The PDK used here is ASAP7 with modified .lib files: the timing, capacitance and power values were changed, while the .lef, .gds and wire RC files are unchanged. All results below are for the modified .lib, and differ from what the original PDK gives.

==> config.mk <==
export PLATFORM = asap7
export DESIGN_NAME = gpu_cmd_assembler
export DESIGN_NICKNAME = d
export VERILOG_FILES = /design/src/rtl/gpu_cmd_assembler.sv
export SDC_FILE = /design/constraint.sdc
export NUM_CORES = 1
export LEC_CHECK = 0
export BUFFER_PORTS_ARGS = -buffer_cell BUFx3_ASAP7_75t_R
export CELL_PAD_IN_SITES_DETAIL_PLACEMENT = 0
export CELL_PAD_IN_SITES_GLOBAL_PLACEMENT = 1
export CORE_MARGIN = 1.2
export CORE_UTILIZATION = 42
export CORNER = TC
export CTS_CLUSTER_SIZE = 40
export DETAILED_ROUTE_END_ITERATION = 16
export PLACE_DENSITY = 0.84
export SLEW_MARGIN = 5
export SYNTH_ARGS = -nofsm -noshare
export SYNTH_HDL_FRONTEND = slang
export SYNTH_SLANG_ARGS = --single-unit
export TC_NLDM_LIB_FILES = /design/modified/asap7sc7p5t_AO_RVT_TT_nldm_211120.lib /design/modified/asap7sc7p5t_INVBUF_RVT_TT_nldm_220122.lib /design/modified/asap7sc7p5t_OA_RVT_TT_nldm_211120.lib /design/modified/asap7sc7p5t_SIMPLE_RVT_TT_nldm_211120.lib /design/modified/asap7sc7p5t_SEQ_RVT_TT_nldm_220123.lib
==> constraint.sdc <==
# times in ps, capacitances in fF
create_clock -name i_clk -period 260 [get_ports i_clk]
set_input_delay 39 -clock i_clk [delete_from_list [all_inputs] [get_ports i_clk]]
set_output_delay 39 -clock i_clk [all_outputs]
set_load 0.5 [all_outputs]
==> src/rtl/gpu_cmd_assembler.sv <==
// gpu_cmd_assembler
// Collects host bytes into 32-bit GPU instruction words (opcode in bits [7:0],
// arguments least significant byte first). Completed words go into a small FIFO,
// and an issue FSM drains that FIFO as single-cycle instruction strobes spaced
// MIN_GAP idle cycles apart.
// A partial word with no new byte for TIMEOUT cycles is discarded and flagged
// on o_error.
// Optional build macro GPU_CMD_OPCODE_FILTER_EN: words whose opcode is 0x00 or
// above 0x07 are dropped at push time and flagged on o_error.
module gpu_cmd_assembler #(
    parameter int DEPTH   = 4,
    parameter int MIN_GAP = 1,
    parameter int TIMEOUT = 1024
) (
    input  logic        i_clk,
    input  logic        i_rst_n,
    input  logic [7:0]  i_byte,
    input  logic        i_byte_valid,
    output logic        o_byte_ready,
    output logic [31:0] o_instruction,
    output logic        o_instruction_ready,
    output logic        o_fifo_full,
    output logic        o_error
);

    localparam int AW = $clog2(DEPTH);
    localparam int TW = $clog2(TIMEOUT);
    localparam int GW = (MIN_GAP < 1) ? 1 : $clog2(MIN_GAP + 1);

    localparam logic [AW:0]   FULL_CNT = (AW + 1)'(DEPTH);
    localparam logic [TW-1:0] TMO_LAST = TW'(TIMEOUT - 1);
    localparam logic [GW-1:0] GAP_LOAD = GW'(MIN_GAP);

    typedef enum logic {
        IDLE,
        GAP
    } state_e;

    // Assembler state
    logic [1:0]    byte_idx_q, byte_idx_d;
    logic [23:0]   lane_q;
    logic [TW-1:0] tmo_q, tmo_d;

    // FIFO state
    logic [31:0]   mem_q [DEPTH];
    logic [AW-1:0] wr_ptr_q, rd_ptr_q;
    logic [AW:0]   count_q, count_d;
    logic          full_q;
    logic          error_q, error_d;

    // Issue FSM state
    state_e        state_q;
    logic [GW-1:0] gap_q;
    logic [31:0]   instr_q;
    logic          instr_rdy_q;

    // Datapath strobes
    logic          accept;
    logic          last_byte;
    logic          opcode_ok;
    logic          push;
    logic          pop;
    logic          timeout_hit;
    logic [31:0]   word_in;

    // Only the 4th byte of a word can be refused, and only while the FIFO is full.
    assign o_byte_ready = !((count_q == FULL_CNT) && (byte_idx_q == 2'd3));

    // The 4th byte comes straight from the input so the word is pushed on its edge.
    assign word_in = {i_byte, lane_q};

`ifdef GPU_CMD_OPCODE_FILTER_EN
    assign opcode_ok = (lane_q[7:0] != 8'h00) && (lane_q[7:0] <= 8'h07);
`else
    assign opcode_ok = 1'b1;
`endif

    // Next-state logic for byte lane index, timeout counter, FIFO count and error.
    always_comb begin
        accept      = i_byte_valid && o_byte_ready;
        last_byte   = accept && (byte_idx_q == 2'd3);
        push        = last_byte && opcode_ok;
        pop         = (state_q == IDLE) && (count_q != '0);
        // An accepted byte in the expiry cycle wins over the timeout.
        timeout_hit = (byte_idx_q != 2'd0) && !accept && (tmo_q == TMO_LAST);

        byte_idx_d = byte_idx_q;
        if (accept) begin
            byte_idx_d = byte_idx_q + 2'd1;
        end else if (timeout_hit) begin
            byte_idx_d = 2'd0;
        end

        tmo_d = '0;
        if (!accept && (byte_idx_q != 2'd0) && !timeout_hit) begin
            tmo_d = tmo_q + TW'(1);
        end

        count_d = count_q;
        if (push && !pop) begin
            count_d = count_q + (AW + 1)'(1);
        end else if (pop && !push) begin
            count_d = count_q - (AW + 1)'(1);
        end

        error_d = timeout_hit || (last_byte && !opcode_ok);
    end

    // Assembler lanes, timeout counter, FIFO pointers/count and status flags.
    always_ff @(posedge i_clk or negedge i_rst_n) begin
        if (!i_rst_n) begin
            byte_idx_q <= '0;
            lane_q     <= '0;
            tmo_q      <= '0;
            wr_ptr_q   <= '0;
            rd_ptr_q   <= '0;
            count_q    <= '0;
            full_q     <= 1'b0;
            error_q    <= 1'b0;
        end else begin
            byte_idx_q <= byte_idx_d;
            tmo_q      <= tmo_d;
            count_q    <= count_d;
            full_q     <= (count_d == FULL_CNT);
            error_q    <= error_d;

            if (accept) begin
                case (byte_idx_q)
                    2'd0:    lane_q[7:0]   <= i_byte;
                    2'd1:    lane_q[15:8]  <= i_byte;
                    2'd2:    lane_q[23:16] <= i_byte;
                    default: ;
                endcase
            end else if (timeout_hit) begin
                lane_q <= '0;
            end

            if (push) begin
                wr_ptr_q <= wr_ptr_q + AW'(1);
            end
            if (pop) begin
                rd_ptr_q <= rd_ptr_q + AW'(1);
            end
        end
    end

    // FIFO storage; contents are don't-care until written, so no reset.
    always_ff @(posedge i_clk) begin
        if (push) begin
            mem_q[wr_ptr_q] <= word_in;
        end
    end

    // Issue FSM: pop the head in IDLE, then hold off in GAP for MIN_GAP cycles.
    always_ff @(posedge i_clk or negedge i_rst_n) begin
        if (!i_rst_n) begin
            state_q     <= IDLE;
            gap_q       <= '0;
            instr_q     <= '0;
            instr_rdy_q <= 1'b0;
        end else begin
            instr_q     <= '0;
            instr_rdy_q <= 1'b0;
            case (state_q)
                IDLE: begin
                    if (pop) begin
                        instr_q     <= mem_q[rd_ptr_q];
                        instr_rdy_q <= 1'b1;
                        if (MIN_GAP != 0) begin
                            state_q <= GAP;
                            gap_q   <= GAP_LOAD;
                        end
                    end
                end
                GAP: begin
                    if (gap_q <= GW'(1)) begin
                        state_q <= IDLE;
                        gap_q   <= '0;
                    end else begin
                        gap_q <= gap_q - GW'(1);
                    end
                end
                default: state_q <= IDLE;
            endcase
        end
    end

    assign o_instruction       = instr_q;
    assign o_instruction_ready = instr_rdy_q;
    assign o_fifo_full         = full_q;
    assign o_error             = error_q;

endmodule

==> asap7_excerpts/config.mk <==
# Excerpt of asap7/config.mk
# A value set with ?= is a default, which the design's own settings replace.
export DONT_USE_CELLS          = *x1p*_ASAP7* *xp*_ASAP7*
export DONT_USE_CELLS          += SDF* ICG*
export IO_PLACER_H             ?= M4
export IO_PLACER_V             ?= M5
export MIN_ROUTING_LAYER       ?= M2
export MIN_CLK_ROUTING_LAYER   ?= M4
export MAX_ROUTING_LAYER       ?= M7
==> asap7_excerpts/tech.lef <==
# Excerpt of asap7/lef/asap7_tech_1x_201209.lef
LAYER M1
  TYPE ROUTING ;
  DIRECTION VERTICAL ;
  PITCH 0.036 ;
  WIDTH 0.018 ;
END M1
LAYER M2
  TYPE ROUTING ;
  DIRECTION HORIZONTAL ;
  WIDTH 0.018 ;
  PITCH 0.045 0.036 ;
END M2
LAYER M3
  TYPE ROUTING ;
  DIRECTION VERTICAL ;
  PITCH 0.036 ;
  WIDTH 0.018 ;
END M3
LAYER M4
  TYPE ROUTING ;
  DIRECTION HORIZONTAL ;
  PITCH 0.048 ;
  WIDTH 0.024 ;
END M4
LAYER M5
  TYPE ROUTING ;
  DIRECTION VERTICAL ;
  PITCH 0.048 ;
  WIDTH 0.024 ;
END M5
LAYER M6
  TYPE ROUTING ;
  DIRECTION HORIZONTAL ;
  PITCH 0.064 ;
  WIDTH 0.032 ;
END M6
LAYER M7
  TYPE ROUTING ;
  DIRECTION VERTICAL ;
  PITCH 0.064 ;
  WIDTH 0.032 ;
  TYPE ROUTING ;
  DIRECTION VERTICAL ;
END M7
# Excerpt of asap7/lef/asap7sc7p5t_28_R_1x_220121a.lef
SITE asap7sc7p5t
  CLASS CORE ;
  SIZE 0.054 BY 0.270 ;
END asap7sc7p5t
==> asap7_excerpts/setRC.tcl <==
# Excerpt of asap7/setRC.tcl
# kohm/um and fF/um, for estimates until the routed wires are extracted.
set_layer_rc -layer M2 -resistance 4.62311E-02 -capacitance 1.84542E-01
set_layer_rc -layer M3 -resistance 3.63251E-02 -capacitance 1.53955E-01
set_layer_rc -layer M4 -resistance 2.03083E-02 -capacitance 1.89434E-01
set_layer_rc -layer M5 -resistance 1.93005E-02 -capacitance 1.71593E-01
set_layer_rc -layer M6 -resistance 1.18619E-02 -capacitance 1.76146E-01
set_layer_rc -layer M7 -resistance 1.25311E-02 -capacitance 1.47030E-01
set_wire_rc -signal -resistance 3.23151E-02 -capacitance 1.73323E-01
set_wire_rc -clock -resistance 5.13971E-02 -capacitance 1.44549E-01
==> asap7_excerpts/modified/cells.lib <==
/* modified .lib: these are not the original PDK's values */
/* An excerpt, not the whole library; the values are the modified ones that the flow read. Cells:
   for some kinds of gate, the type with the most total area after synthesis (run 1). It also covers
   part of the worst setup path after layout (run 1). Some of that path's arcs have their delay
   table, with only the index points near the path's slews and loads. Where several tables fit an
   arc's edges, the slowest sets its delay; tables that set no delay on this path are left out. The
   other tables are samples, cut to their first index points. All files have the units and
   conditions of the first. Other cells, attributes and tables are omitted. */
/* /design/modified/asap7sc7p5t_AO_RVT_TT_nldm_211120.lib (modified) */
library (asap7sc7p5t_AO_RVT_TT_nldm_211120) {
  delay_model : table_lookup;
  capacitive_load_unit (1,ff);
  leakage_power_unit : "1pW";
  time_unit : "1ps";
  voltage_unit : "1V";
  input_threshold_pct_fall : 50;
  input_threshold_pct_rise : 50;
  nom_voltage : 0.7;
  output_threshold_pct_fall : 50;
  output_threshold_pct_rise : 50;
  slew_lower_threshold_pct_fall : 10;
  slew_lower_threshold_pct_rise : 10;
  slew_upper_threshold_pct_fall : 90;
  slew_upper_threshold_pct_rise : 90;
  lu_table_template (delay_template_7x7_x1) {
    variable_1 : input_net_transition;
    variable_2 : total_output_net_capacitance;
  }
  cell (AOI21x1_ASAP7_75t_R) {
    area : 0.11664;
    leakage_power () {
      value : 60.9403;
    }
    pin (Y) {
      direction : output;
      function : "(!A1 * !B) + (!A2 * !B)";
      timing () {
        related_pin : "A1";
        timing_sense : negative_unate;
        timing_type : combinational;
        cell_rise (delay_template_7x7_x1) {
          index_1 ("5, 10");
          index_2 ("0.36, 0.72, 1.44");
          values ( \
            "5.51007, 6.54053, 8.52052", \
            "6.35113, 7.37181, 9.36365" \
          );
        }
      }
    }
    pin (A1) {
      direction : input;
      capacitance : 1.21265;
    }
    pin (A2) {
      direction : input;
      capacitance : 1.04999;
    }
    pin (B) {
      direction : input;
      capacitance : 1.23646;
    }
  }
}
/* /design/modified/asap7sc7p5t_INVBUF_RVT_TT_nldm_220122.lib (modified) */
library (asap7sc7p5t_INVBUF_RVT_TT_nldm_211120) {
  lu_table_template (delay_template_7x7_x1) {
    variable_1 : input_net_transition;
    variable_2 : total_output_net_capacitance;
  }
  cell (BUFx2_ASAP7_75t_R) {
    area : 0.0729;
    leakage_power () {
      value : 72.3058;
    }
    pin (Y) {
      direction : output;
      function : "A";
      timing () {
        related_pin : "A";
        timing_sense : positive_unate;
        timing_type : combinational;
        cell_rise (delay_template_7x7_x1) {
          index_1 ("5, 10");
          index_2 ("1.44, 2.88, 5.76");
          values ( \
            "13.3685, 15.9859, 20.7024", \
            "14.7718, 17.3342, 22.1371" \
          );
        }
      }
    }
    pin (A) {
      direction : input;
      capacitance : 0.550307;
    }
  }
  cell (INVx1_ASAP7_75t_R) {
    area : 0.04374;
    leakage_power () {
      value : 34.2764;
    }
    pin (Y) {
      direction : output;
      function : "!A";
      timing () {
        related_pin : "A";
        timing_sense : negative_unate;
        timing_type : combinational;
        cell_rise (delay_template_7x7_x1) {
          index_1 ("5, 10, 20");
          index_2 ("0.72, 1.44");
          values ( \
            "6.07829, 8.6603", \
            "7.65544, 10.222", \
            "10.202, 13.4364" \
          );
        }
      }
    }
    pin (A) {
      direction : input;
      capacitance : 0.812106;
    }
  }
}
/* /design/modified/asap7sc7p5t_OA_RVT_TT_nldm_211120.lib (modified) */
library (asap7sc7p5t_OA_RVT_TT_nldm_211120) {
  lu_table_template (delay_template_7x7_x1) {
    variable_1 : input_net_transition;
    variable_2 : total_output_net_capacitance;
  }
  power_lut_template (power_template_7x7_x1) {
    variable_1 : input_transition_time;
    variable_2 : total_output_net_capacitance;
  }
  cell (OA21x2_ASAP7_75t_R) {
    area : 0.10206;
    leakage_power () {
      value : 117.363;
    }
    pin (Y) {
      direction : output;
      function : "(A1 * B) + (A2 * B)";
      internal_power () {
        related_pin : "B";
        when : "(!A1 * A2)";
        rise_power (power_template_7x7_x1) {
          index_1 ("5, 10");
          index_2 ("1.44, 2.88, 5.76");
          values ( \
            "0.11671, 0.12235, 0.128072", \
            "0.114222, 0.119692, 0.12556" \
          );
        }
      }
    }
    pin (A1) {
      direction : input;
      capacitance : 0.571325;
    }
    pin (A2) {
      direction : input;
      capacitance : 0.602438;
    }
    pin (B) {
      direction : input;
      capacitance : 0.589834;
    }
  }
  cell (OA22x2_ASAP7_75t_R) {
    area : 0.1458;
    pin (Y) {
      direction : output;
      function : "(A1 * B1) + (A1 * B2) + (A2 * B1) + (A2 * B2)";
      timing () {
        related_pin : "A1";
        timing_sense : positive_unate;
        timing_type : combinational;
        when : "(!A2 * B1 * !B2)";
        cell_fall (delay_template_7x7_x1) {
          index_1 ("20, 40");
          index_2 ("2.88, 5.76, 11.52");
          values ( \
            "29.006, 34.3536, 43.5906", \
            "33.2169, 38.6345, 47.8774" \
          );
        }
      }
    }
    pin (A1) {
      direction : input;
      capacitance : 0.563652;
    }
    pin (A2) {
      direction : input;
      capacitance : 0.603439;
    }
    pin (B1) {
      direction : input;
      capacitance : 0.515157;
    }
    pin (B2) {
      direction : input;
      capacitance : 0.571299;
    }
  }
  cell (OAI21x1_ASAP7_75t_R) {
    area : 0.11664;
    pin (Y) {
      direction : output;
      function : "(!A1 * !A2) + (!B)";
      timing () {
        related_pin : "B";
        timing_sense : negative_unate;
        timing_type : combinational;
        when : "(!A1 * A2)";
        cell_rise (delay_template_7x7_x1) {
          index_1 ("10, 20");
          index_2 ("0.72, 1.44");
          values ( \
            "6.84228, 8.30283", \
            "9.05436, 11.0488" \
          );
        }
      }
    }
    pin (A1) {
      direction : input;
      capacitance : 1.14577;
    }
    pin (A2) {
      direction : input;
      capacitance : 0.981072;
    }
    pin (B) {
      direction : input;
      capacitance : 1.28821;
    }
  }
}
/* /design/modified/asap7sc7p5t_SIMPLE_RVT_TT_nldm_211120.lib (modified) */
library (asap7sc7p5t_SIMPLE_RVT_TT_nldm_211120) {
  lu_table_template (delay_template_7x7_x1) {
    variable_1 : input_net_transition;
    variable_2 : total_output_net_capacitance;
  }
  power_lut_template (power_template_7x7_x1) {
    variable_1 : input_transition_time;
    variable_2 : total_output_net_capacitance;
  }
  cell (AND2x2_ASAP7_75t_R) {
    area : 0.08748;
    leakage_power () {
      value : 115.335;
    }
    pin (Y) {
      direction : output;
      function : "(A * B)";
      timing () {
        related_pin : "A";
        timing_sense : positive_unate;
        timing_type : combinational;
        cell_rise (delay_template_7x7_x1) {
          index_1 ("5, 10, 20");
          index_2 ("1.44, 2.88, 5.76");
          values ( \
            "11.773, 13.9439, 17.7157", \
            "12.5068, 14.6712, 18.4575", \
            "13.9055, 16.0661, 19.8428" \
          );
        }
      }
    }
    pin (A) {
      direction : input;
      capacitance : 0.66699;
    }
    pin (B) {
      direction : input;
      capacitance : 0.726324;
    }
  }
  cell (NAND2x1_ASAP7_75t_R) {
    area : 0.08748;
    leakage_power () {
      value : 34.6695;
    }
    pin (Y) {
      direction : output;
      function : "(!A) + (!B)";
      timing () {
        related_pin : "A";
        timing_sense : negative_unate;
        timing_type : combinational;
        cell_rise (delay_template_7x7_x1) {
          index_1 ("5, 10, 20");
          index_2 ("0.72, 1.44, 2.88");
          values ( \
            "6.74512, 8.67185, 12.4298", \
            "7.86013, 9.8501, 13.5955", \
            "10.238, 12.1904, 15.9823" \
          );
        }
      }
      internal_power () {
        related_pin : "B";
        rise_power (power_template_7x7_x1) {
          index_1 ("5, 10, 20");
          index_2 ("0.72, 1.44, 2.88");
          values ( \
            "0.180322, 0.187495, 0.193305", \
            "0.173228, 0.178848, 0.185349", \
            "0.166211, 0.170487, 0.176964" \
          );
        }
      }
    }
    pin (A) {
      direction : input;
      capacitance : 1.40606;
    }
    pin (B) {
      direction : input;
      capacitance : 1.40627;
    }
  }
  cell (NOR2x1_ASAP7_75t_R) {
    area : 0.08748;
    leakage_power () {
      value : 33.6457;
    }
    pin (Y) {
      direction : output;
      function : "(!A * !B)";
      timing () {
        related_pin : "A";
        timing_sense : negative_unate;
        timing_type : combinational;
        cell_rise (delay_template_7x7_x1) {
          index_1 ("5, 10");
          index_2 ("0.72, 1.44, 2.88");
          values ( \
            "7.40693, 9.64603, 14.0571", \
            "8.60691, 10.8637, 15.2977" \
          );
        }
      }
    }
    pin (A) {
      direction : input;
      capacitance : 1.16158;
    }
    pin (B) {
      direction : input;
      capacitance : 1.17993;
    }
  }
  cell (OR2x2_ASAP7_75t_R) {
    area : 0.08748;
    leakage_power () {
      value : 61.5763;
    }
    pin (Y) {
      direction : output;
      function : "(A) + (B)";
      timing () {
        related_pin : "A";
        timing_sense : positive_unate;
        timing_type : combinational;
        cell_fall (delay_template_7x7_x1) {
          index_1 ("10, 20, 40");
          index_2 ("1.44, 2.88, 5.76");
          values ( \
            "25.1598, 28.6518, 34.4557", \
            "27.8148, 31.3089, 37.109", \
            "32.5552, 36.0788, 41.9427" \
          );
        }
      }
    }
    pin (A) {
      direction : input;
      capacitance : 0.633396;
    }
    pin (B) {
      direction : input;
      capacitance : 0.650955;
    }
  }
  cell (OR4x2_ASAP7_75t_R) {
    area : 0.11664;
    pin (Y) {
      direction : output;
      function : "(A) + (B) + (C) + (D)";
      timing () {
        related_pin : "C";
        timing_sense : positive_unate;
        timing_type : combinational;
        cell_fall (delay_template_7x7_x1) {
          index_1 ("20, 40");
          index_2 ("1.44, 2.88, 5.76");
          values ( \
            "48.8038, 53.5987, 61.1683", \
            "52.7277, 57.527, 65.0786" \
          );
        }
      }
    }
    pin (A) {
      direction : input;
      capacitance : 0.742815;
    }
    pin (B) {
      direction : input;
      capacitance : 0.689471;
    }
    pin (C) {
      direction : input;
      capacitance : 0.685405;
    }
    pin (D) {
      direction : input;
      capacitance : 0.707172;
    }
  }
  cell (OR5x2_ASAP7_75t_R) {
    area : 0.13122;
    pin (Y) {
      direction : output;
      function : "(A) + (B) + (C) + (D) + (E)";
      timing () {
        related_pin : "E";
        timing_sense : positive_unate;
        timing_type : combinational;
        cell_fall (delay_template_7x7_x1) {
          index_1 ("10, 20, 40, 80");
          index_2 ("1.44, 2.88, 5.76");
          values ( \
            "57.9733, 63.2749, 71.5789", \
            "59.9155, 65.2247, 73.4968", \
            "63.1576, 68.4712, 76.7581", \
            "68.535, 73.8532, 82.2244" \
          );
        }
      }
    }
    pin (A) {
      direction : input;
      capacitance : 0.646381;
    }
    pin (B) {
      direction : input;
      capacitance : 0.586847;
    }
    pin (C) {
      direction : input;
      capacitance : 0.584542;
    }
    pin (D) {
      direction : input;
      capacitance : 0.58644;
    }
    pin (E) {
      direction : input;
      capacitance : 0.632741;
    }
  }
  cell (TIEHIx1_ASAP7_75t_R) {
    area : 0.04374;
    leakage_power () {
      value : 0.613783;
    }
    pin (H) {
      direction : output;
      function : "1";
    }
  }
  cell (XNOR2x2_ASAP7_75t_R) {
    area : 0.16038;
    leakage_power () {
      value : 82.7879;
    }
    pin (Y) {
      direction : output;
      function : "(A * B) + (!A * !B)";
      timing () {
        related_pin : "A";
        timing_sense : positive_unate;
        timing_type : combinational;
        when : "B";
        cell_rise (delay_template_7x7_x1) {
          index_1 ("5, 10, 20");
          index_2 ("1.44, 2.88, 5.76");
          values ( \
            "19.2159, 22.4589, 28.0281", \
            "20.2291, 23.4716, 29.0419", \
            "22.2018, 25.4336, 30.9832" \
          );
        }
      }
    }
    pin (A) {
      direction : input;
      capacitance : 1.38117;
    }
    pin (B) {
      direction : input;
      capacitance : 1.33529;
    }
  }
}
/* /design/modified/asap7sc7p5t_SEQ_RVT_TT_nldm_220123.lib (modified) */
library (asap7sc7p5t_SEQ_RVT_TT_nldm_220123) {
  lu_table_template (delay_template_7x7) {
    variable_1 : input_net_transition;
    variable_2 : total_output_net_capacitance;
  }
  power_lut_template (passive_power_template_7x1) {
    variable_1 : input_transition_time;
  }
  cell (DFFASRHQNx1_ASAP7_75t_R) {
    area : 0.37908;
    pin (QN) {
      direction : output;
      function : "IQN";
      timing () {
        related_pin : "CLK";
        timing_sense : non_unate;
        timing_type : rising_edge;
        cell_fall (delay_template_7x7) {
          index_1 ("5, 10, 20");
          index_2 ("0.72, 1.44");
          values ( \
            "43.4225, 48.2504", \
            "44.8431, 49.6821", \
            "47.6297, 52.47" \
          );
        }
      }
    }
    pin (CLK) {
      direction : input;
      capacitance : 0.611027;
    }
    pin (D) {
      direction : input;
      capacitance : 0.741416;
    }
    pin (RESETN) {
      direction : input;
      capacitance : 0.976523;
    }
    pin (SETN) {
      direction : input;
      capacitance : 1.42487;
    }
    ff (IQN,IQNN) {
      clear : "!SETN";
      clocked_on : "CLK";
      next_state : "!D";
      preset : "!RESETN";
    }
  }
  cell (DFFHQNx1_ASAP7_75t_R) {
    area : 0.2916;
    leakage_power () {
      value : 107.976;
    }
    pin (QN) {
      direction : output;
      function : "IQN";
    }
    pin (CLK) {
      direction : input;
      capacitance : 0.626652;
      internal_power () {
        when : "(!D * !QN)";
        fall_power (passive_power_template_7x1) {
          index_1 ("5, 10, 20");
          values ( \
            "0.504977, 0.501956, 0.496765" \
          );
        }
      }
    }
    pin (D) {
      direction : input;
      capacitance : 0.737645;
    }
    ff (IQN,IQNN) {
      clocked_on : "CLK";
      next_state : "!D";
    }
  }
}
# results with the modified .lib
; Yosys cells after proc, flatten, opt, wreduce, memory -nomap -nowiden
; Memory sizes are Yosys's and may differ from the RTL's.
; Cells that the tools add are included.
[totals]
mem_count = 1
mem_bits_rw = 128
ff_bits = 79
elab_cells = 68
in_bits = 11
out_inout_bits = 36
[memory_table]
columns = name, words, width, read_ports, rd_clocked_by_memory_dff, write_ports, line_no
row1 = mem_q, 4, 32, 1, 0, 1, 45  ; logic [31:0] mem_q [DEPTH];
[classes]
n_mux = 17
n_reduce_logical = 21
bitwise = 1
addsub = 6
n_eq_ne = 9
[op_table]
columns = cell, count
row1 = 32-bit 2-to-1 mux, 2
row2 = 24-bit 2-to-1 mux, 2
row3 = 8-bit 2-to-1 mux, 3
row4 = 10-bit by 1-bit adder with 10-bit output (second input constant), 1
row5 = 10-bit equality test (second input constant), 1
row6 = 10-bit 2-to-1 mux, 1
row7 = 1-bit logical AND, 9
row8 = 2-bit by 1-bit adder with 2-bit output (second input constant), 3
row9 = 3-bit equality test (second input constant), 2
row10 = 3-bit 2-to-1 mux, 2
row11 = 2-bit by 1-bit inequality test with 1-bit output (second input constant), 3
row12 = 2-bit AND reduction, 3
row13 = 1-bit zero test, 5
row14 = 2-bit equality test (second input constant), 2
row15 = 1-bit 2-to-1 mux, 4
row16 = 2-bit 2-to-1 mux, 2
row17 = 2-bit nonzero test, 2
row18 = 3-bit by 1-bit adder with 3-bit output (second input constant), 1
row19 = 3-bit nonzero test, 1
row20 = 3-bit by 1-bit subtractor with 3-bit output (second input constant), 1
row21 = 2-bit by 1-bit equality test with 1-bit output (second input constant), 1
row22 = 2-bit zero test, 1
row23 = 1-bit case mux with 2 select lines, 1
row24 = 1-bit NOT, 1

; Longest topological paths before layout
; Gate-level depths: netlist (run 1).
[depth]
ltp_word = 10
ltp_mapped = 9
ltp_nobuf = 5

; Least setup slack after synthesis (run 1)
; Ideal clock, no wire load.
[synth_timing]
kind = flip-flop to flip-flop
startpoint = register tmo_q[0]
endpoint = register lane_q[16]
setup_time_ps = 19.5
path_buffers = 0
synth_period_minus_slack_ps = 289.5
stages_incl_launch_ff = 6
path_slack_ps = -29.5
t_arrival_ps = 270.0
cell_sequence = DFFASRHQNx1 -> OR5x2 -> OR4x2 -> OA22x2 -> OR2x2 -> OAI21x1
[synth_via]
elab_chain_cells = 4
[synth_rtl]
columns = element, line_no
row1 = "start, declared", 42  ; logic [TW-1:0] tmo_q, tmo_d;
row2 = "start signal, assigned", 122  ; tmo_q <= tmo_d;
row3 = 10-bit equality test, 85  ; timeout_hit = (byte_idx_q != 2'd0) && !accept && (tmo_q == TMO_LAST);
row4 = 1-bit logical AND, 85
row5 = 2-bit nonzero test (no source line), -
row6 = 2-bit AND reduction (no source line), -
row7 = "end signal, assigned", 131  ; 2'd2: lane_q[23:16] <= i_byte;
row8 = "end, declared", 41  ; logic [23:0] lane_q;
; No other way between the ends.
; A chain may end at the register's enable or synchronous reset.

; Final worst setup path (run 1)
[layout_timing]
startpoint = register tmo_q[4]
endpoint = register lane_q[23]
; The elaborated chain is that of the path after synthesis.

; Cells and area after synthesis (run 1), for the excerpt's cell types
[synth_cell_usage]
columns = lib_cell, count, area_um2
row1 = DFFHQNx1, 128, 37.325
row2 = DFFASRHQNx1, 78, 29.568
row3 = NAND2x1, 132, 11.547
row4 = OA21x2, 84, 8.573
row5 = BUFx2, 91, 6.634
row6 = AND2x2, 69, 6.036
row7 = AOI21x1, 49, 5.715
row8 = INVx1, 111, 4.855
row9 = OAI21x1, 20, 2.333
row10 = NOR2x1, 19, 1.662
row11 = OR2x2, 12, 1.050
row12 = XNOR2x2, 6, 0.962
row13 = OA22x2, 1, 0.146
row14 = OR5x2, 1, 0.131
row15 = OR4x2, 1, 0.117
row16 = TIEHIx1, 1, 0.044
row17 = other types (15), 156, 17.627
row18 = all cells, 959, 134.326

; Worst setup path after layout (run 1), arc by arc
; Loads are pin plus wire capacitance. Wire resistance can move a delay away from a plain table lookup.
[layout_path_start]
kind = flip-flop to flip-flop
launch_clk_at_ps = 75.5
[layout_path_arcs]
columns = lib_cell, arc, edges, input_wire_delay_ps, in_slew_ps, fanout, load_cap_fF, cell_delay_ps, out_arrival_ps
row1 = DFFASRHQNx1, CLK -> QN, rise -> fall, 0.0, 13.0, 2, 1.36, 50.0, 125.5
row2 = OR5x2, E -> Y, fall -> fall, 0.1, 22.3, 2, 1.51, 60.5, 186.1
row3 = OR4x2, C -> Y, fall -> fall, 0.1, 20.1, 3, 2.35, 51.7, 238.0
row4 = OA22x2, A1 -> Y, fall -> fall, 0.3, 21.2, 8, 6.66, 35.0, 273.2
row5 = OR2x2, A -> Y, fall -> fall, 2.3, 29.1, 1, 1.46, 30.0, 305.5
row6 = OAI21x1, B -> Y, fall -> rise, 0.2, 11.8, 1, 0.82, 7.4, 313.1
[layout_capture]
t_arrival_ps = 313.2
required_ps = 314.8
path_slack_ps = 1.6

# results with the modified .lib
==> out/qor.csv, run 1 <==
metric,value,unit
Leak,66.78,nW
Slowest cell on crit path,OR5x2,
clock slew at reported path FFs,13,ps
average size of a mapped cell,0.1401,um^2
Mapped Area,134.3,um^2
Critical Path RT,315,ps
DRT iter0 DRCs,144,
Synth cell types,31,
FMAX,3871,MHz
Tcrit/Tclk final,0.9937,
CP Data Arrival Time,313,ps
Psw,1.585,mW
Initial Utilization,0.4295,
final WL,2.427,mm
count of input and output buffers,46,
post-synth top area share,0.2779,
Worst Setup End Kind,flip-flop,
R2R setup slack,2,ps
gp weighted congestion,0.5322,
final-report max-slew violation count,0,
fillcell total,1577,
Cell Pwr Density,28220,nW/um^2
critical path class,reg -> reg,
"flops & latches, synth",206,
CP startpoint kind,flip-flop,
I/O pin total,47,
register area share after synthesis,0.4980,
CTS tree,built,
TritonCTS Buffers,27,
largest net degree at the start of global routing,70,
Comb power frac,0.361,
Fin Hold WS,3.653,ps
Vias,8318,
placed cell count,1158,
placeable core area,312.7,um^2
GRT Util Overall,0.07143,
global-route wire length before repair,3.830,mm
WL per Instance,1.956,um
min cycle time layout,258.4,ps
Die ar.,411.4,um^2
worst-margin pin slew,113.6,ps
crit path max fanout,8,
Layout Utilization,0.4880,
H-tree depth,1,
crit path cell chain,"OR5x2, OR4x2, OA22x2, OR2x2, OAI21x1",
Die W,20.28,um
Cell Int Power,2.722,mW
post-DR vias/cell,6.703,
peak supply drop,7.671,mV
total congestion overflow,0,
largest area contributor in the netlist,DFFHQNx1,
DRC Markers,0,
number of clock sinks,206,
"count leader, synth",NAND2x1,
Async SR Flop Fraction,0.3786,
Cells after Synth,959,
Worst slew margin,0.6449,
Post-synth top cells,"NAND2x1 (132), DFFHQNx1 (128), INVx1 (111)",
max_cap viols,0,
ANT nets after route,0,
DP HPWL,1.537,mm
setup repair after global routing missed its margin,yes,
Final Instance Count excl. Fillers,1241,
HP Class,in -> reg,
antenna cell count,0,
clock power share,0.225,
clock root buffer,BUFx4,
vias in the first global route,7598,
row cnt,65,
Seq pwr share,0.414,
status,"finished, final reports clean",
endpoints failing setup,0,
Die Height,20.28,um
Area contributors post-synth,"DFFHQNx1 (28%), DFFASRHQNx1 (22%), NAND2x1 (8.6%), OA21x2 (6.4%), OA211x2 (5.7%)",
first drt pass iteration count,4,
Synth Warn #,1,
Fin Clk Skew,6.400,ps
Nets,1101,
most frequently used flop master after synthesis,DFFHQNx1,
highest cell delay on the worst timing path,61,ps
Clock Latency Late Sink,76,ps
endpoints failing hold,0,
switching share of power,0.3680,
post-cts resize count,0,
share of layout cells above drive strength 1,0.3753,
Layout area overhead,13.61,%
maximum root-to-sink buffer count,3,
## cell usage in the layout, fill, tap and decap left out, types with 3 or more instances in the layout
cell type,count
BUFx6f,16
AO21x1,37
OAI21x1,20
BUFx2,28
XNOR2x2,6
NAND2x1,132
INVx1,111
OR2x2,12
AOI21x1,49
AND2x2,69
DFFASRHQNx1,78
BUFx4,9
BUFx10,7
DFFHQNx1,128
OA21x2,84
OA211x2,66
OR3x1,9
BUFx3,82
TIEHIx1,78
INVx2,3
NOR2x1,19
OAI22x1,8
NAND3x1,10
AND3x1,14
BUFx8,24
## power by group through the flow
| stage | Sequential, mW | Clock [mW] | Combinational [mW] |
|---|---|---|---|
| 2_1_floorplan | 1.67 | 0 | 1.46 |
| 3_3_place_gp | 1.81 | 0 | 1.52 |
| 3_5_place_dp | 1.81 | 0 | 1.54 |
| 4_1_cts | 1.79 | 0.977 | 1.56 |
| 5_1_grt | 1.81 | 1.01 | 1.64 |
| 6_report | 1.78 | 0.969 | 1.55 |
## path summary, 6_finish.rpt
| kind | startpoint | endpoint | depth (start not counted) |
|---|---|---|---|
| setup / recovery | tmo_q[4]$_DFF_PN0_ | lane_q[23]$_DFFE_PN0P_ | 5 |
| hold / removal | i_byte[6] | mem_q[3][30]$_DFFE_PP_ | 4 |
| min in group asynchronous | i_rst_n | byte_idx_q[0]$_DFFE_PN0P_ | 4 |
| max in group asynchronous | i_rst_n | o_instruction[26]$_DFF_PN0_ | 4 |
| hold reg to reg | mem_q[0][9]$_DFFE_PP_ | mem_q[0][9]$_DFFE_PP_ | 1 |
| setup reg to reg | tmo_q[4]$_DFF_PN0_ | lane_q[23]$_DFFE_PN0P_ | 5 |
## kinds of logic after synthesis
group / share of synthesized area
AND/OR/NAND/NOR: 0.1809
AO/OA/AOI/OAI: 0.2201
other: 0.0003256
XOR/XNOR: 0.009552
flip-flops: 0.4980
buffers and inverters: 0.09107
## critical path, delay by kind of cell (launching register included)
kind            cells  cell delay, ps
compound gates      2              42
simple gates        3             142
flops               1              50
## stage by stage
stage / area, um^2 / setup WS, ps / total power, mW / TNS, ps
4_1_cts: 152.3 / 0.7415 / 4.326 / 0
5_1_grt: 152.6 / -4.868 / 4.462 / -42.39
3_5_place_dp: 142.9 / 3.420 / 3.350 / 0
3_3_place_gp: 142.9 / 3.722 / 3.332 / 0
2_1_floorplan: 137.7 / -23.94 / 3.128 / -321.2
6_report: 152.6 / 1.647 / 4.307 / 0
## sequential cells by signal, indices dropped and copies added, names as in the netlist
| signal | cells |
|---|---|
| o_instruction_ready | 1 |
| tmo_q | 10 |
| rd_ptr_q | 2 |
| mem_q | 128 |
| o_instruction | 32 |
| byte_idx_q | 2 |
| o_fifo_full | 1 |
| count_q | 3 |
| o_error | 1 |
| wr_ptr_q | 2 |
| lane_q | 24 |
## area by class of cell
class	instances	area, um^2	share of cell area
flip-flops and latches	206	66.89	0.4383
clock buffers	47	7.042	0.04614
clock inverters	3	0.1750	0.001146
multi-input cells	545	55.16	0.3614
tie cells	78	3.412	0.02236
repair buffers	121	11.28	0.07395
well taps	130	3.791	0.02484
inverters	111	4.855	0.03181
## metal layers
metal	part of all wire	wire [um]	vias to the layer above	track usage
M6	0	0	0	0
M4	0.078	189	59	0.01586
M1	-	-	3261	-
M7	0	0	-	0
M3	0.51	1226	349	0.1503
M5	0.022	54	0	0.01425
M2	0.39	957	4649	0.1659
## what timing repair did
action | 4_1_cts | 5_1_grt
endpoints found under the hold margin | 71 | 3
pin swaps | 2 | 3
setup endpoints to repair | 1 | 18
setup buffers | 2 | 3
hold buffers | 27 | 1
No activity file was read; power rests on OpenSTA's default activity.
==> inputs of run 2 (changes only) <==
--- a/config.mk
+++ b/config.mk
@@ -6,4 +6,5 @@
 export NUM_CORES = 1
 export LEC_CHECK = 0
+export ABC_CLOCK_PERIOD_IN_PS = 260
 export BUFFER_PORTS_ARGS = -buffer_cell BUFx3_ASAP7_75t_R
 export CELL_PAD_IN_SITES_DETAIL_PLACEMENT = 0
@@ -12,5 +13,4 @@
 export CORE_UTILIZATION = 42
 export CORNER = TC
-export CTS_CLUSTER_SIZE = 40
 export DETAILED_ROUTE_END_ITERATION = 16
 export PLACE_DENSITY = 0.84
==> constraint.sdc (replaced) <==
# times in ps, capacitances in fF
create_clock -name i_clk -period 260 [get_ports i_clk]
set_input_delay 26 -clock i_clk [delete_from_list [all_inputs] [get_ports i_clk]]
set_output_delay 26 -clock i_clk [all_outputs]
set_load 0.5 [all_outputs]
# results with the modified .lib
==> run 2 against run 1 <==
Critical path depth grew 1. Cell area grew 0.77%. Clock-buffer cell count grew 1. Sequential cell count is the same. First-iteration DRC count grew 35%. Global-route usage shrank 0.19 points. Fmax shrank 0.54%. Largest power group unchanged. Clock skew shrank 0.15 ps.
==> out/qor.csv, run 2 (same netlist as run 1, synthesis figures left out) <==
metric,value,unit,change
total congestion overflow,0,,unchanged
GRT Util Overall,0.06954,,-0.001884
clock root buffer,BUFx4,,
Tot Pwr,4.390,mW,+1.9%
post-DR vias/cell,6.604,,-1.5%
routing usage on M2,0.1697,,+0.003786
critical path class,reg -> reg,,
R2R setup slack,0.2,ps,about the same
most frequent cells in the layout,"NAND2x1 (132), DFFHQNx1 (128), INVx1 (111)",,
Die W,20.28,um,unchanged
row cnt,65,,unchanged
count of input and output buffers,46,,unchanged
Layout area overhead,14.49,%,
"commonest non-fill, non-tap cell in the layout",NAND2x1,,
Initial Utilization,0.4295,,unchanged
ANT nets after route,0,,unchanged
DRT iter0 DRCs,194,,+35%
Largest register FFs,128,,unchanged
Worst slew margin,0.4959,,-0.1490
status,"finished, final reports clean",,
worst-margin pin slew,161.3,ps,+47.67 ps
fillcell total,1568,,-0.57%
share of layout cells above drive strength 1,0.3807,,+0.005360
M4 Track Usage GR,0.01350,,-0.002360
crit path max fanout,8,,unchanged
first drt pass iteration count,3,,-1
gr busiest metal,M2,,
largest net degree at the start of global routing,60,,-14%
Clock Latency Late Sink,76,ps,about the same
CP startpoint kind,flip-flop,,
Biggest register,mem_q,,
I/O pin total,47,,unchanged
global-route wire length before repair,3.760,mm,-1.8%
gp weighted congestion,0.5400,,+1.5%
peak supply drop,6.191,mV,-19%
Fin Clk Skew,6.254,ps,-0.1456 ps
Leak,67.76,nW,+1.5%
final setup TNS,0,ps,unchanged
setup repair after global routing missed its margin,yes,,
final-report max-slew violation count,0,,unchanged
vias in the first global route,7493,,-1.4%
antenna cell count,0,,unchanged
WL per Instance,1.882,um,-3.8%
final WL,2.350,mm,-3.2%
Worst Setup End Kind,flip-flop,,
endpoints failing setup,0,,unchanged
Nets,1108,,+0.64%
Tcrit/Tclk final,0.9991,,+0.005429
DRC Markers,0,,unchanged
Vias,8249,,-0.83%
Critical Path RT,329,ps,+14 ps
CTS tree,built,,
clock slew at reported path FFs,13,ps,about the same
Die Height,20.28,um,unchanged
endpoints failing hold,0,,unchanged
FMAX,3850,MHz,-0.54%
Cell Pwr Density,28550,nW/um^2,+1.2%
H-tree depth,1,,unchanged
M3 GRT Util,0.1409,,-0.009387
placeable core area,312.7,um^2,unchanged
min cycle time layout,259.8,ps,+1.412 ps
maximum root-to-sink buffer count,3,,unchanged
number of clock sinks,206,,unchanged
CP Data Arrival Time,329,ps,+16 ps
TritonCTS Buffers,28,,+3.7%
HP Class,in -> async,,
Die ar.,411.4,um^2,unchanged
DP HPWL,1.549,mm,+0.82%
max_cap viols,0,,unchanged
## run 2: worst max-delay path, stage by stage (launching register included)
cell and delay, ps:
DFFASRHQNx1 51, OR5x2 61, OR4x2 52, BUFx3 21
NOR2x2 10, OA21x2 38, OAI22x1 18
## run 2: timing repair
action / CTS / global route
setup buffers: 3 / 5
hold buffers: 32 / 1
setup endpoints to repair: 18 / 20
gates cloned: 0 / 0
resized for setup: 0 / 1
hold endpoints to repair: 145 / 2
pin swaps: 0 / 4
## run 2: cell type report
type | instances | area, um^2 | area share
clock inverter | 4 | 0.3062 | 0.001991
sequential | 206 | 66.89 | 0.4350
inverter | 111 | 4.855 | 0.03157
timing repair buffer | 127 | 11.68 | 0.07594
multi-input combinational | 545 | 55.17 | 0.3587
clock buffer | 48 | 7.684 | 0.04996
tap | 130 | 3.791 | 0.02465
tie | 78 | 3.412 | 0.02218
## run 2: path summary, 6_finish.rpt
path	to	depth (start not counted)	start
worst min register to register	mem_q[0][9]$_DFFE_PP_	1	mem_q[0][9]$_DFFE_PP_
worst max-delay path	lane_q[7]$_DFFE_PN0P_	6	tmo_q[4]$_DFF_PN0_
min in group i_clk	count_q[1]$_DFF_PN0_	6	i_byte_valid
worst max register to register	lane_q[7]$_DFFE_PN0P_	6	tmo_q[4]$_DFF_PN0_
max in group asynchronous	o_instruction[3]$_DFF_PN0_	6	i_rst_n
worst min-delay path	o_instruction[16]$_DFF_PN0_	5	i_rst_n
## run 2: power by group
group / leakage [nW] / switching (mW) / internal, mW
Combinational: 42.4 / 0.820 / 0.745
Sequential: 19.5 / 0.363 / 1.41
Clock: 5.80 / 0.414 / 0.633
Total: 67.8 / 1.60 / 2.79
## run 2: stage by stage
stage	area [um^2]	std cells	hold slack [ps]	utilization	worst slack [ps]
floorplan	137.7	1036	8.435	-	-23.94
global placement	142.7	1156	28.47	0.4562	-2.351
detailed placement	142.7	1156	28.69	0.4562	-3.507
CTS	153.3	1243	0.4159	0.4901	-1.942
global route	153.8	1249	2.661	0.4917	-7.345
finish	153.8	1249	6.530	0.4917	0.2349
## run 2: routing by layer
metal	up-vias	wire, um	part of all wire
M7	-	0	0
M4	66	181	0.077
M6	0	0	0
M5	0	59	0.025
M2	4557	958	0.41
M1	3276	-	-
M3	350	1151	0.49
==> inputs of run 3 (changes only) <==
CORE_UTILIZATION = 45   (was 42)
HOLD_SLACK_MARGIN = 5.0   (was unset)
PLACE_DENSITY = 0.89   (was 0.84)
# results with the modified .lib
==> run 3 against run 2 <==
The flow now finishes with violations (setup timing). Core utilization grew 3.2 points. Clock skew about the same. Setup slack lost 4.2 ps. Register-to-register slack got worse by 4 ps. Combinational power barely moved. Power fell by 1.5%. Sequential cell count unchanged. Sequential power hardly changed. Largest cell class unchanged. Largest power group unchanged.
==> out/qor.csv, run 3 (same netlist as run 1, synthesis figures left out) <==
metric,value,unit,change
antenna cell count,0,,unchanged
ANT nets after route,0,,unchanged
CP Data Arrival Time,319,ps,-10 ps
Fin Clk Skew,6.254,ps,-0.0006300 ps
CP startpoint kind,flip-flop,,
row cnt,63,,-3.1%
Critical Path RT,315,ps,-14 ps
total congestion overflow,0,,unchanged
CTS tree,built,,
peak supply drop,10.61,mV,+71%
DP HPWL,1.494,mm,-3.6%
post-DR vias/cell,6.571,,-0.51%
WL per Instance,1.877,um,-0.26%
worst-margin pin slew,148.6,ps,-12.75 ps
DRT iter0 DRCs,160,,-18%
M4 Wirelength,179,um,-1.1%
I/O pin total,47,,unchanged
Die W,19.68,um,-3.0%
Initial Utilization,0.4584,,+0.02892
Vias,8207,,-0.51%
Cell Pwr Density,28180,nW/um^2,-1.3%
Die ar.,387.2,um^2,-5.9%
critical path class,reg -> reg,,
status,"finished, violations left",,
TritonCTS Buffers,28,,unchanged
final WL,2.344,mm,-0.26%
Leak,66.93,nW,-1.2%
global-route wire length before repair,3.814,mm,+1.4%
endpoints failing hold,0,,unchanged
fillcell total,1460,,-6.9%
Largest register FFs,128,,unchanged
Worst slew margin,0.5358,,+0.03984
max_cap viols,0,,unchanged
Tcrit/Tclk final,1.015,,+0.01629
GRT Util Overall,0.07388,,+0.004338
"commonest non-fill, non-tap cell in the layout",NAND2x1,,
crit path max fanout,8,,unchanged
gp weighted congestion,0.5446,,+0.85%
failing checks,setup timing,,
H-tree depth,1,,unchanged
HP Class,in -> reg,,
WL M3,1.153,mm,+0.17%
final setup TNS,-28.25,ps,-28.25 ps
count of input and output buffers,46,,unchanged
share of layout cells above drive strength 1,0.3820,,+0.001315
final-report max-slew violation count,0,,unchanged
Clock Latency Late Sink,75,ps,about the same
clock root buffer,BUFx4,,
FMAX,3788,MHz,-1.6%
Nets,1113,,+0.45%
M2 wire length,936,um,-2.3%
Final Cell Area,153.4,um^2,-0.25%
first drt pass iteration count,4,,+1
setup repair after global routing missed its margin,yes,,
dpl cell area,142.5,um^2,-0.10%
Die Height,19.68,um,-3.0%
Slowest cell on crit path,OR5x2,,
DRC Markers,0,,unchanged
min cycle time layout,264.0,ps,+4.235 ps
placeable core area,293.0,um^2,-6.3%
number of clock sinks,206,,unchanged
crit path cell chain,"OR5x2, OR4x2, OA22x2, OR2x2, OAI21x1",,
endpoints failing setup,11,,+11
Worst Setup End Kind,flip-flop,,
highest cell delay on the worst timing path,61,ps,about the same
clock slew at reported path FFs,13,ps,about the same
vias in the first global route,7667,,+2.3%
Layout area overhead,14.21,%,
most frequent cells in the layout,"NAND2x1 (132), DFFHQNx1 (128), INVx1 (111)",,
Biggest register,mem_q,,
maximum root-to-sink buffer count,3,,unchanged
worst setup margin,-4.001,ps,-4.235 ps
largest net degree at the start of global routing,70,,+17%
## run 3: repair_timing
item / in CTS / in global routing
endpoints found under the hold margin: 99 / 0
resized for setup: 0 / 1
pin swaps: 1 / 5
setup buffers: 1 / 3
cloned: 0 / 0
hold buffers: 41 / 0
setup endpoints to repair: 12 / 19
## run 3: routing by layer
metal  share of wire  vias up  track usage
M6                 0        0            0
M2              0.40     4519       0.1766
M1                 -     3285            -
M5             0.032        0      0.01697
M3              0.49      333       0.1498
M4             0.076       70      0.01618
M7                 0        -            0
## run 3: through the flow
step / power (mW) / hold slack, ps / instances / setup slack (ps) / utilization
2_1_floorplan: 3.128 / 8.435 / 1036 / -23.94 / -
3_3_place_gp: 3.314 / 41.34 / 1153 / 0.2852 / 0.4864
3_5_place_dp: 3.333 / 41.72 / 1153 / -1.221 / 0.4864
4_1_cts: 4.335 / 11.42 / 1246 / -3.131 / 0.5226
5_1_grt: 4.479 / 10.30 / 1249 / -9.828 / 0.5236
6_report: 4.323 / 13.80 / 1249 / -4.001 / 0.5236
## run 3: final cells by class
type | instances | area (um^2) | area share
sequential | 206 | 66.89 | 0.4360
multi-input combinational | 545 | 55.16 | 0.3595
tap | 126 | 3.674 | 0.02395
tie | 78 | 3.412 | 0.02224
timing repair buffer | 132 | 11.91 | 0.07765
inverter | 111 | 4.855 | 0.03165
clock buffer | 49 | 7.130 | 0.04647
clock inverter | 2 | 0.3791 | 0.002471
## run 3: worst paths after layout
check | startpoint | to | slack, ps | cells past startpoint
min reg2reg | mem_q[1][19]$_DFFE_PP_ | mem_q[1][19]$_DFFE_PP_ | 44 | 1
min in group asynchronous | i_rst_n | o_instruction[15]$_DFF_PN0_ | 15 | 6
max | tmo_q[4]$_DFF_PN0_ | lane_q[19]$_DFFE_PN0P_ | -4 | 5
max reg2reg | tmo_q[4]$_DFF_PN0_ | lane_q[19]$_DFFE_PN0P_ | -4 | 5
max in group asynchronous | i_rst_n | lane_q[13]$_DFFE_PN0P_ | 200 | 5
min | i_byte[5] | mem_q[2][29]$_DFFE_PP_ | 14 | 5
## run 3: worst max-delay path, delay by kind of cell, from the launching register on
| kind | cells | cell delay, ps |
|---|---|---|
| AOI/OAI and AO/OA | 2 | 44 |
| DFF | 1 | 51 |
| and+or+nand+nor | 3 | 146 |
## run 3: report_power, final
group,internal (mW),switching [mW],leakage (nW)
clock,0.570,0.404,5.15
sequential,1.42,0.361,19.5
combinational,0.750,0.824,42.3
